===== src/rtl/mul_result_stage_pkg.sv =====
// Multiply result stage shared types.
// State encoding and default datapath width.
package mul_result_stage_pkg;
  localparam int WORD_SIZE_DEF = 32;

  typedef enum logic [1:0] {
    IDLE  = 2'd0,
    FULL  = 2'd1,
    WR_LO = 2'd2,
    WR_HI = 2'd3
  } state_t;
endpackage


===== src/rtl/mul_result_stage_reg_w.sv =====
// Word register with synchronous clear
// and load enable.
module reg_w #(
  parameter int WORD_SIZE = 32
) (
  input  logic                 clk,
  input  logic                 clr,
  input  logic                 en,
  input  logic [WORD_SIZE-1:0] d,
  output logic [WORD_SIZE-1:0] q
);
  // clear wins over load
  always_ff @(posedge clk) begin
    if (clr)
      q <= '0;
    else if (en)
      q <= d;
  end
endmodule


===== src/rtl/mul_result_stage.sv =====
// Holds a Booth product and writes it back
// as LO then HI over the CPU bus.
module mul_result_stage
  import mul_result_stage_pkg::*;
#(
  parameter int WORD_SIZE = WORD_SIZE_DEF
) (
  input  logic                   clk,
  input  logic                   clr,
  input  logic                   prod_valid,
  output logic                   prod_ready,
  input  logic [2*WORD_SIZE-1:0] prod_data,
  input  logic                   wb_start,
  output logic [WORD_SIZE-1:0]   bus_out,
  output logic                   bus_en,
  output logic [WORD_SIZE-1:0]   hi_out,
  output logic [WORD_SIZE-1:0]   lo_out,
  output logic                   busy,
  output logic                   done
);
  state_t state, state_nx;
  logic   cap_en, lo_en, hi_en;
  logic [WORD_SIZE-1:0] zhi, zlo;

  // state register
  always_ff @(posedge clk) begin
    if (clr)
      state <= IDLE;
    else
      state <= state_nx;
  end

  // done marks the first IDLE cycle after WR_HI
  always_ff @(posedge clk) begin
    if (clr)
      done <= 1'b0;
    else
      done <= (state == WR_HI);
  end

  // next state, enables and bus mux
  always_comb begin
    state_nx   = state;
    cap_en     = 1'b0;
    lo_en      = 1'b0;
    hi_en      = 1'b0;
    bus_out    = '0;
    bus_en     = 1'b0;
    prod_ready = 1'b0;
    unique case (state)
      IDLE: begin
        prod_ready = 1'b1;
        if (prod_valid) begin
          cap_en   = 1'b1;
          state_nx = FULL;
        end
      end
      FULL: begin
        if (wb_start)
          state_nx = WR_LO;
      end
      WR_LO: begin
        bus_out  = zlo;
        bus_en   = 1'b1;
        lo_en    = 1'b1;
        state_nx = WR_HI;
      end
      WR_HI: begin
        bus_out  = zhi;
        bus_en   = 1'b1;
        hi_en    = 1'b1;
        state_nx = IDLE;
      end
      default: state_nx = IDLE;
    endcase
  end

  assign busy = (state != IDLE);

  reg_w #(.WORD_SIZE(WORD_SIZE)) u_zhi (
    .clk (clk),
    .clr (clr),
    .en  (cap_en),
    .d   (prod_data[2*WORD_SIZE-1:WORD_SIZE]),
    .q   (zhi)
  );

  reg_w #(.WORD_SIZE(WORD_SIZE)) u_zlo (
    .clk (clk),
    .clr (clr),
    .en  (cap_en),
    .d   (prod_data[WORD_SIZE-1:0]),
    .q   (zlo)
  );

  reg_w #(.WORD_SIZE(WORD_SIZE)) u_hi (
    .clk (clk),
    .clr (clr),
    .en  (hi_en),
    .d   (zhi),
    .q   (hi_out)
  );

  reg_w #(.WORD_SIZE(WORD_SIZE)) u_lo (
    .clk (clk),
    .clr (clr),
    .en  (lo_en),
    .d   (zlo),
    .q   (lo_out)
  );
endmodule


===== config.mk =====
export PLATFORM = ihp-sg13g2
export DESIGN_NAME = mul_result_stage
export DESIGN_NICKNAME = d
export VERILOG_FILES = /design/src/rtl/mul_result_stage_pkg.sv /design/src/rtl/mul_result_stage_reg_w.sv /design/src/rtl/mul_result_stage.sv
export SDC_FILE = /design/constraint.sdc
export NUM_CORES = 1
export LEC_CHECK = 0
export ABC_AREA = 1
export BUFFER_PORTS_ARGS = -buffer_cell sg13g2_buf_4
export CELL_PAD_IN_SITES_DETAIL_PLACEMENT = 0
export CELL_PAD_IN_SITES_GLOBAL_PLACEMENT = 1
export CORE_MARGIN = 35
export CORE_UTILIZATION = 48
export DETAILED_ROUTE_END_ITERATION = 10
export HOLD_SLACK_MARGIN = 0.15
export PLACE_DENSITY = 0.95
export SLEW_MARGIN = 40
export SYNTH_ARGS = -nofsm -noshare
export SYNTH_HDL_FRONTEND = slang
export SYNTH_HIERARCHICAL = 1
export SYNTH_SLANG_ARGS = --single-unit

===== constraint.sdc =====
create_clock -name clk -period 1.9 [get_ports clk]
set_input_delay 0.095 -clock clk [delete_from_list [all_inputs] [get_ports clk]]
set_output_delay 0.095 -clock clk [all_outputs]
set_load 0.01 [all_outputs]

==> results of run 1 <==
[worst register-to-register path, delay by kind of cell, from the launching register on]
family,cells,stage delay (ps)
flops,1,250
simple gates,4,330
buf+inv,3,690
[kinds of logic (layout without fill, tap and decap cells)]
| group | count (synthesis) | in the layout |
|---|---|---|
| compound gates | 32 | 32 |
| simple gates | 557 | 557 |
| flops | 131 | 131 |
| buf+inv | 347 | 653 |
| other cells | 5 | 131 |
[metal layers]
metal	track usage, %	wire length (um)
Metal5	0	0
Metal4	0.1665	780
Metal3	11.06	13830
Metal2	17.75	17860
[power breakdown]
part           switching (mW)  internal (mW)
logic                   0.592          0.740
clock network            1.04           2.50
registers               0.108           4.04
[cells in the mapped netlist, drive strengths merged]
library cell / n
tiehi: 5
buf: 46
inv: 301
nor3: 2
nor2: 5
o21ai: 32
nand2: 421
dfrbpq: 131
nor2b: 129
[placed cells by master (no fill, tap or decap), drive strengths merged]
cell type,n
buf,281
dfrbpq,131
dlygate4sd3,68
inv,304
nand2,421
nor2,5
nor2b,129
nor3,2
o21ai,32
tiehi,131
[state kept, by name, summed over array words and instances (netlist names)]
register	count
u_hi/q	32
u_lo/q	32
u_zhi/q	32
u_zlo/q	32
state	2
done	1
[cell type report]
type,instances,area (um2)
inverter,301,1769
fill,1611,10750
multi-input combinational,589,5449
clock inverter,3,16.33
tie,131,950.7
clock buffer,49,1504
sequential,131,6418
timing repair buffer,300,4021
[stage by stage]
step	hold WS (ps)	utilization, %	cell area (um2)	setup slack (ps)	std cells
3_5_place_dp	275.4	56.65	17490	475.2	1384
3_3_place_gp	272.6	56.65	17490	506.7	1384
2_1_floorplan	150.9	-	16110	868.3	1198
6_report	308.3	65.18	20130	206.5	1504
5_1_grt	298.7	65.18	20130	45.94	1504
4_1_cts	281.6	65.17	20130	94.05	1504
[how the worst max path moves through the flow]
stage	endpoint	slack [ps]	depth (start not counted)
after CTS	bus_out[0]	90	8
after floorplan	u_zhi/q[0]	870	8
after global placement	bus_out[2]	510	8
final	bus_out[3]	210	8
after detailed placement	u_lo/q[14]	480	7
after global routing	bus_out[0]	50	8
[timing repair]
item	CTS	global route
endpoints found under the setup margin	0	5
endpoints found under the hold margin	79	0
resized for setup	0	1
hold buffers	68	0
==> flow_summary.toml, run 1 <==
[detailed_routing]
drt_iter0_drc = 248
vias_per_cell = 4.491
drt_first_pass_iters = 4
num_vias = 6754
wl_per_cell_um = 21.59
wl_mm = 32.48
ant_nets = 0
drc = 0

[cells_and_area]
finalNetCount = 1571
layout-drive-gt1-share_pct = 31.45
n_antenna_cell = 0
area_growth_pct = 32.49

[logic_synthesis]
avgSynthCellArea_um2 = 14.17
yosys_warnings = 7
ys_seq_elements = 131
synthMuxAreaShare_pct = 0
yosys.area.top_type = "dfrbpq_1"
synth_cell_type_count = 16
synth_top_cell_area_share_pct = 42.24
synthSimpleGateAreaFrac_pct = 33.95
ys_seq_area_share_pct = 42.24
synth_comb_area_leader = "simple AND/OR/NAND/NOR gates"
syn-instance-count = 1072
synth_compound_area_share_pct = 1.911
synth_xor_area_share_pct = 0
synth.top_cells.by_area = "dfrbpq_1 42%, nand2_1 14%, inv_1 10%"
syn_area_um2 = 15190

[power]
p_total_mw = 9.028
total_leakage_power_nw = 834.8
power.density_nw_per_um2 = 448.5
vdd_drop_max_mv = 8.954

[placement]
portBuffers = 167
place_congestion = 0.5305
dp_hpwl_mm = 25.65

[global_route]
grt_pass1_vias = 7129
overflow = 0
grt_usage_pct = 7.071
grt_pass1_wl_mm = 49.34
grt_antenna_before_repair = 0
grt_max_degree = 17

[sta]
slew_violations = 0
drv_fanout = 1
timing.setup.tns_ps = 0
worst_slew_pin_slew_ps = 282.9
max_slew_margin_pct = 88.72
rsz0062_at_grt = "false"
fin_crit_ps = 1693
finalSetupViolations = 0
min_period_over_period_pct = 89.13
max_freq_mhz = 590.5
hold_violations = 0
clock_skew_ps = 3.882

[worst_setup_path]
critPathRequiredTime_ps = 1800
r2r_start = "state[1]"
worstPathCellList = "nand2_2 > inv_2 > buf_2 > buf_2 > buf_1 > nand2_1 > o21ai_1 > buf_4"
cp_data_arrival_time_ps = 1600
crit_fanout = 8
cpPeakStageDelay_ps = 250
path_buf_inv = 5
r2r_slack_ps = 510
critPathKind = "flop to output pin"
end_kind = "output pin"
rr_endpoint = "u_lo/q[19]"
cpMaxStageDelayCell = "dfrbpq_1"
cpMostUsedCell = "buf_2"
ff2ff_path_depth = 7
path_delay_family = "buffers and inverters"
setup.worst_path.start = "state[1]"
start_kind = "flop"

[outcome]
violations = "max-fanout violations"
status = "finished, violations left"

[clocking]
clk_pin_slew_ps = 20
tritoncts = "done"
cts_buffers = 49
post-cts-setup-buffers = 0
clockBufferDepth = 3
cts_root_buffer = "buf_8"
clkLatencyLatePin_ps = 370
clock-sinks = 131
htree_num_levels = 5

[floorplan]
taps = 0
dieArea_um2 = 61460
coreArea_um2 = 30880
pin_count = 168
fp.dieH_um = 247.9
start_util_pct = 49.20
rows = 46
die_x_um = 247.9

[min_path]
holdPathStages = 3
hold_path_class = "input pin to flop"
hp-start = "clr"
worstHoldEndpoint = "done"

[job]
maxCapViolCount = 0
Power figures use the tool's default switching activity.
==> run 2: changes to the inputs <==
--- a/config.mk
+++ b/config.mk
@@ -13,7 +13,7 @@
 export CORE_UTILIZATION = 48
 export DETAILED_ROUTE_END_ITERATION = 10
 export HOLD_SLACK_MARGIN = 0.15
-export PLACE_DENSITY = 0.95
+export PLACE_DENSITY_LB_ADDON = 0.1
 export SLEW_MARGIN = 40
 export SYNTH_ARGS = -nofsm -noshare
 export SYNTH_HDL_FRONTEND = slang
==> run 2 against run 1 <==
Effect of this change:
- cell count shrank 0.27%
- combinational power is essentially flat
- largest cell class unchanged
- first-iteration DRC count grew 6.5%
- setup slack better by 49 ps
- register-to-register slack improved by 30 ps
- sequential power hardly changed
- the flow still finishes with violations (max-fanout violations)
- worst hold slack lost 29 ps
- critical endpoint is now bus_out[10]
- via count fell by 2.2%
==> flow_summary.toml, run 2 (synthesis gave the netlist of run 1 again) <==
[worst_setup_path]
crit_end = "bus_out[10]"
cp_data_arrival_time_ps = 1550
ff2ff_path_depth = 7
cpMaxStageDelayCell = "dfrbpq_1"
r2r_slack_ps = 540
cpMostUsedCell = "buf_1"
critPathKind = "flop to output pin"
r2r_start = "state[1]"
setup.worst_path.start = "state[1]"
crit_fanout = 8
end_kind = "output pin"
worstPathCellList = "nand2_2 > inv_2 > buf_1 > buf_1 > nand2_1 > o21ai_1 > buf_4"
critPathRequiredTime_ps = 1800
rr_endpoint = "u_lo/q[15]"
cpPeakStageDelay_ps = 240
start_kind = "flop"

[placement]
place_congestion = 0.5180
dp_hpwl_mm = 25.29
portBuffers = 167

[sta]
worst_slew_pin_slew_ps = 296.2
max_slew_margin_pct = 88.19
hold_violations = 0
slew_violations = 0
min_period_over_period_pct = 86.55
max_freq_mhz = 608.1
rsz0062_at_grt = "false"
fin_crit_ps = 1644
clock_skew_ps = 5.915
timing.setup.tns_ps = 0
finalSetupViolations = 0
drv_fanout = 1

[detailed_routing]
drc = 0
vias_per_cell = 4.404
num_vias = 6606
drt_iter0_drc = 264
ant_nets = 0
drt_first_pass_iters = 4
wl_mm = 31.59
wl_per_cell_um = 21.06

[floorplan]
coreArea_um2 = 30880
taps = 0
dieArea_um2 = 61460
start_util_pct = 49.20
die_x_um = 247.9
rows = 46
pin_count = 168
fp.dieH_um = 247.9

[outcome]
status = "finished, violations left"
violations = "max-fanout violations"

[power]
clock_power_share_pct = 39.2
vdd_drop_max_mv = 11.43
pwr-share-comb_pct = 14.6
total_leakage_power_nw = 817.3
power_frac_seq_pct = 46.1
p_sw_mw = 1.711
swShare_pct = 19.03
power.density_nw_per_um2 = 447.6
internal_power_mw = 7.280

[cells_and_area]
area_growth_pct = 32.22
final_core_util_pct = 65.05
n_antenna_cell = 0
fill_cells = 1704
final_cell_mix = "299 x nand2_1, 294 x inv_1, 168 x buf_4, 131 x dfrbpq_1, 131 x tiehi"
layout-drive-gt1-share_pct = 31.47
final_common_cell = "nand2_1"
finalNetCount = 1567

[clocking]
clkLatencyLatePin_ps = 370
tritoncts = "done"
cts_root_buffer = "buf_8"
clock-sinks = 131
clk_pin_slew_ps = 30
cts_buffers = 49
clockBufferDepth = 3
post-cts-setup-buffers = 0
htree_num_levels = 5

[job]
maxCapViolCount = 0

[global_route]
grt_usage_pct = 6.914
grt_pass1_vias = 7071
grt_pass1_wl_mm = 48.20
grt_antenna_before_repair = 0
overflow = 0
grt_max_degree = 17

[min_path]
hp-start = "clr"
hold_path_class = "input pin to flop"
==> run 2: metrics by stage <==
stage | instance area, um2 | total power [mW] | cells | worst slack (ps) | hold slack [ps]
floorplan | 16110 | 5.209 | 1198 | 868.3 | 150.9
global placement | 17470 | 5.404 | 1381 | 542.4 | 261.7
detailed placement | 17470 | 5.415 | 1381 | 534.1 | 267.3
CTS | 20090 | 9.065 | 1500 | 197.8 | 267.3
global route | 20090 | 9.344 | 1500 | 88.80 | 273.3
finish | 20090 | 8.992 | 1500 | 255.6 | 279.1
==> run 2: critical path, delay by kind of cell (launching register included) <==
family          cells  cell delay (ps)
buf+inv             4              690
compound gates      1               70
simple gates        2              190
flops               1              240
==> run 2: per-layer routing <==
metal | part of all wire [%] | routed length, um | vias to the layer above | global-route usage (%)
Metal1 | - | - | 3787 | -
Metal2 | 55 | 17310 | 2759 | 17.21
Metal3 | 44 | 13760 | 60 | 10.97
Metal4 | 1.6 | 521 | 0 | 0.1041
Metal5 | 0 | 0 | - | 0
==> run 2: cell type report <==
cell class	instances	area, um2	share of cell area, %
clock inverter	3	16.33	0.08129
tie	131	950.7	4.733
clock buffer	49	1504	7.488
multi-input combinational	589	5449	27.12
timing repair buffer	296	3981	19.82
inverter	301	1769	8.807
sequential	131	6418	31.95
==> run 2: power by group through the flow <==
stage,Sequential [mW],Combinational (mW),Clock (mW)
6_report,4.15,1.32,3.53
3_5_place_dp,4.18,1.24,0
3_3_place_gp,4.18,1.23,0
4_1_cts,4.15,1.34,3.58
5_1_grt,4.17,1.46,3.72
2_1_floorplan,4.16,1.05,0
==> run 2: worst min-delay path by stage <==
| stage | cells past startpoint | to | slack (ps) |
|---|---|---|---|
| global placement | 2 | done | 260 |
| finish | 3 | done | 280 |
| global route | 3 | done | 270 |
| CTS | 3 | done | 270 |
| floorplan | 1 | done | 150 |
| detailed placement | 2 | done | 270 |
==> run 2: what timing repair did <==
action | in CTS | in global routing
hold buffers | 67 | 0
endpoints found under the hold margin | 77 | 0
gates resized for setup | 0 | 0
==> run 3: changes to the inputs <==
--- a/config.mk
+++ b/config.mk
@@ -10,7 +10,7 @@
 export CELL_PAD_IN_SITES_DETAIL_PLACEMENT = 0
 export CELL_PAD_IN_SITES_GLOBAL_PLACEMENT = 1
 export CORE_MARGIN = 35
-export CORE_UTILIZATION = 48
+export CORE_UTILIZATION = 44
 export DETAILED_ROUTE_END_ITERATION = 10
 export HOLD_SLACK_MARGIN = 0.15
 export PLACE_DENSITY_LB_ADDON = 0.1
==> constraint.sdc (replaced) <==
create_clock -name clk -period 1.6 [get_ports clk]
set_input_delay 0.08 -clock clk [delete_from_list [all_inputs] [get_ports clk]]
set_output_delay 0.08 -clock clk [all_outputs]
set_load 0.01 [all_outputs]
==> run 3 against run 2 <==
Effect of this change:
- the flow still finishes with violations (max-fanout violations)
- critical path depth unchanged
- core utilization decreased by 5.2 points
- power increased by 19%
- cell count increased by 0.33%
- worst hold slack improved by 0.68 ps
- design area increased by 0.39%
- via count decreased by 0.76%
- sequential power increased by 19%
- count of clock-buffer cells in the layout unchanged
- combinational power increased by 20%
- clock power increased by 19%
- first-iteration DRC count decreased by 19%
==> flow_summary.toml, run 3 (synthesis gave the netlist of run 1 again) <==
[power]
total_leakage_power_nw = 986.2
swShare_pct = 19.19
power.density_nw_per_um2 = 531.1
clock_power_share_pct = 39.3
internal_power_mw = 8.654
vdd_drop_max_mv = 22.17
pwr-share-comb_pct = 14.7
p_sw_mw = 2.055
power_frac_seq_pct = 46.0
p_total_mw = 10.71

[floorplan]
dieArea_um2 = 65440
pin_count = 168
start_util_pct = 45.07
taps = 0
coreArea_um2 = 33700
rows = 48
die_x_um = 255.8
fp.dieH_um = 255.8

[global_route]
overflow = 0
grt_max_degree = 17
grt_pass1_wl_mm = 48.69
grt_antenna_before_repair = 0
grt_usage_pct = 6.558
grt_pass1_vias = 7151

[worst_setup_path]
r2r_slack_ps = 360
critPathKind = "flop to output pin"
cpPeakStageDelay_ps = 250
crit_fanout = 6
start_kind = "flop"
cp_data_arrival_time_ps = 1360
r2r_start = "state[0]"
ff2ff_path_depth = 9
cpMaxStageDelayCell = "dfrbpq_1"
worstPathCellList = "nand2_2 > inv_4 > buf_2 > buf_1 > nand2_1 > o21ai_1 > buf_4"
crit_end = "bus_out[11]"
setup.worst_path.start = "state[1]"
rr_endpoint = "u_zlo/q[30]"
end_kind = "output pin"
critPathRequiredTime_ps = 1520

[detailed_routing]
wl_mm = 32.04
drt_first_pass_iters = 4
drt_iter0_drc = 215
vias_per_cell = 4.356
drc = 0
wl_per_cell_um = 21.29
num_vias = 6556
ant_nets = 0

[cells_and_area]
area_growth_pct = 32.74
finalNetCount = 1572
final_common_cell = "nand2_1"
layout-drive-gt1-share_pct = 31.69
final_cell_mix = "299 x nand2_1, 294 x inv_1, 168 x buf_4, 131 x dfrbpq_1, 131 x tiehi"
n_antenna_cell = 0
fill_cells = 1954

[sta]
fin_ws_ps = 155.7
max_slew_margin_pct = 88.93
rsz0062_at_grt = "false"
worst_slew_pin_slew_ps = 277.7
clock_skew_ps = 4.064
drv_fanout = 1
slew_violations = 0
max_freq_mhz = 692.4
min_period_over_period_pct = 90.27
timing.setup.tns_ps = 0
fin_crit_ps = 1444
hold_violations = 0
finalSetupViolations = 0

[placement]
place_congestion = 0.5252
post-place-ws_ps = 361.9
dp_hpwl_mm = 25.72
portBuffers = 167

[clocking]
clock-sinks = 131
tritoncts = "done"
cts_root_buffer = "buf_8"
htree_num_levels = 5
clk_pin_slew_ps = 20
clockBufferDepth = 3
clkLatencyLatePin_ps = 370
cts_buffers = 49

[outcome]
status = "finished, violations left"
violations = "max-fanout violations"

[min_path]
hold_path_class = "input pin to flop"

[job]
maxCapViolCount = 0
==> run 3: cell count changes in the layout (fill, tap and decap cells not counted) <==
cell   change
buf_2      +3
buf_8      +2
inv_2      -1
inv_4      +1
==> run 3: layer usage <==
metal	share of wire, %	routed length (um)	vias to the layer above	GRT usage [%]
Metal1	-	-	3787	-
Metal2	55	17530	2733	16.19
Metal3	45	14320	36	10.59
Metal4	0.59	190	0	0
Metal5	0	0	-	0
==> run 3: per-stage QoR <==
| stage | cells | area, um2 | hold slack [ps] | util, % |
|---|---|---|---|---|
| after global routing | 1505 | 20170 | 261.2 | 59.83 |
| final | 1505 | 20170 | 279.8 | 59.83 |
| after detailed placement | 1386 | 17530 | 253.1 | 52.02 |
| after CTS | 1505 | 20150 | 266.4 | 59.79 |
| after floorplan | 1198 | 16110 | 135.9 | - |
| after global placement | 1386 | 17530 | 251.8 | 52.02 |
==> run 3: worst min-delay path by stage <==
stage,cells past startpoint,end,startpoint
finish,3,done,clr
global placement,2,done,clr
floorplan,1,done,clr
detailed placement,2,done,clr
CTS,3,done,clr
global route,3,done,clr
==> run 3: what timing repair did <==
action | in CTS | in global routing
pin swaps | 0 | 0
hold buffers | 67 | 0
resized for setup | 3 | 4
setup endpoints to repair | 3 | 26
gates cloned | 0 | 0
setup buffers | 0 | 0
hold endpoints to repair | 91 | 0
==> run 3: power by group through the flow <==
stage               clock network [mW]  registers, mW  logic (mW)
finish                            4.20           4.93        1.58
global placement                     0           4.97        1.47
global route                      4.41           4.96        1.74
CTS                               4.25           4.93        1.60
floorplan                            0           4.94        1.24
detailed placement                   0           4.97        1.48
==> run 3: layout make-up <==
class / count / area [um2] / area share, %
Multi-Input combinational cell: 589 / 5449 / 27.02
Clock inverter: 3 / 16.33 / 0.08098
Inverter: 301 / 1773 / 8.791
Clock buffer: 49 / 1504 / 7.459
Sequential cell: 131 / 6418 / 31.82
Tie cell: 131 / 950.7 / 4.715
Timing Repair Buffer: 301 / 4055 / 20.11
==> run 3: critical path: cells and delay by family, from the launching register on <==
kind | cells | cell delay [ps]
AOI/OAI and AO/OA | 1 | 60
buffers and inverters | 4 | 470
DFF | 1 | 250
and+or+nand+nor | 2 | 200
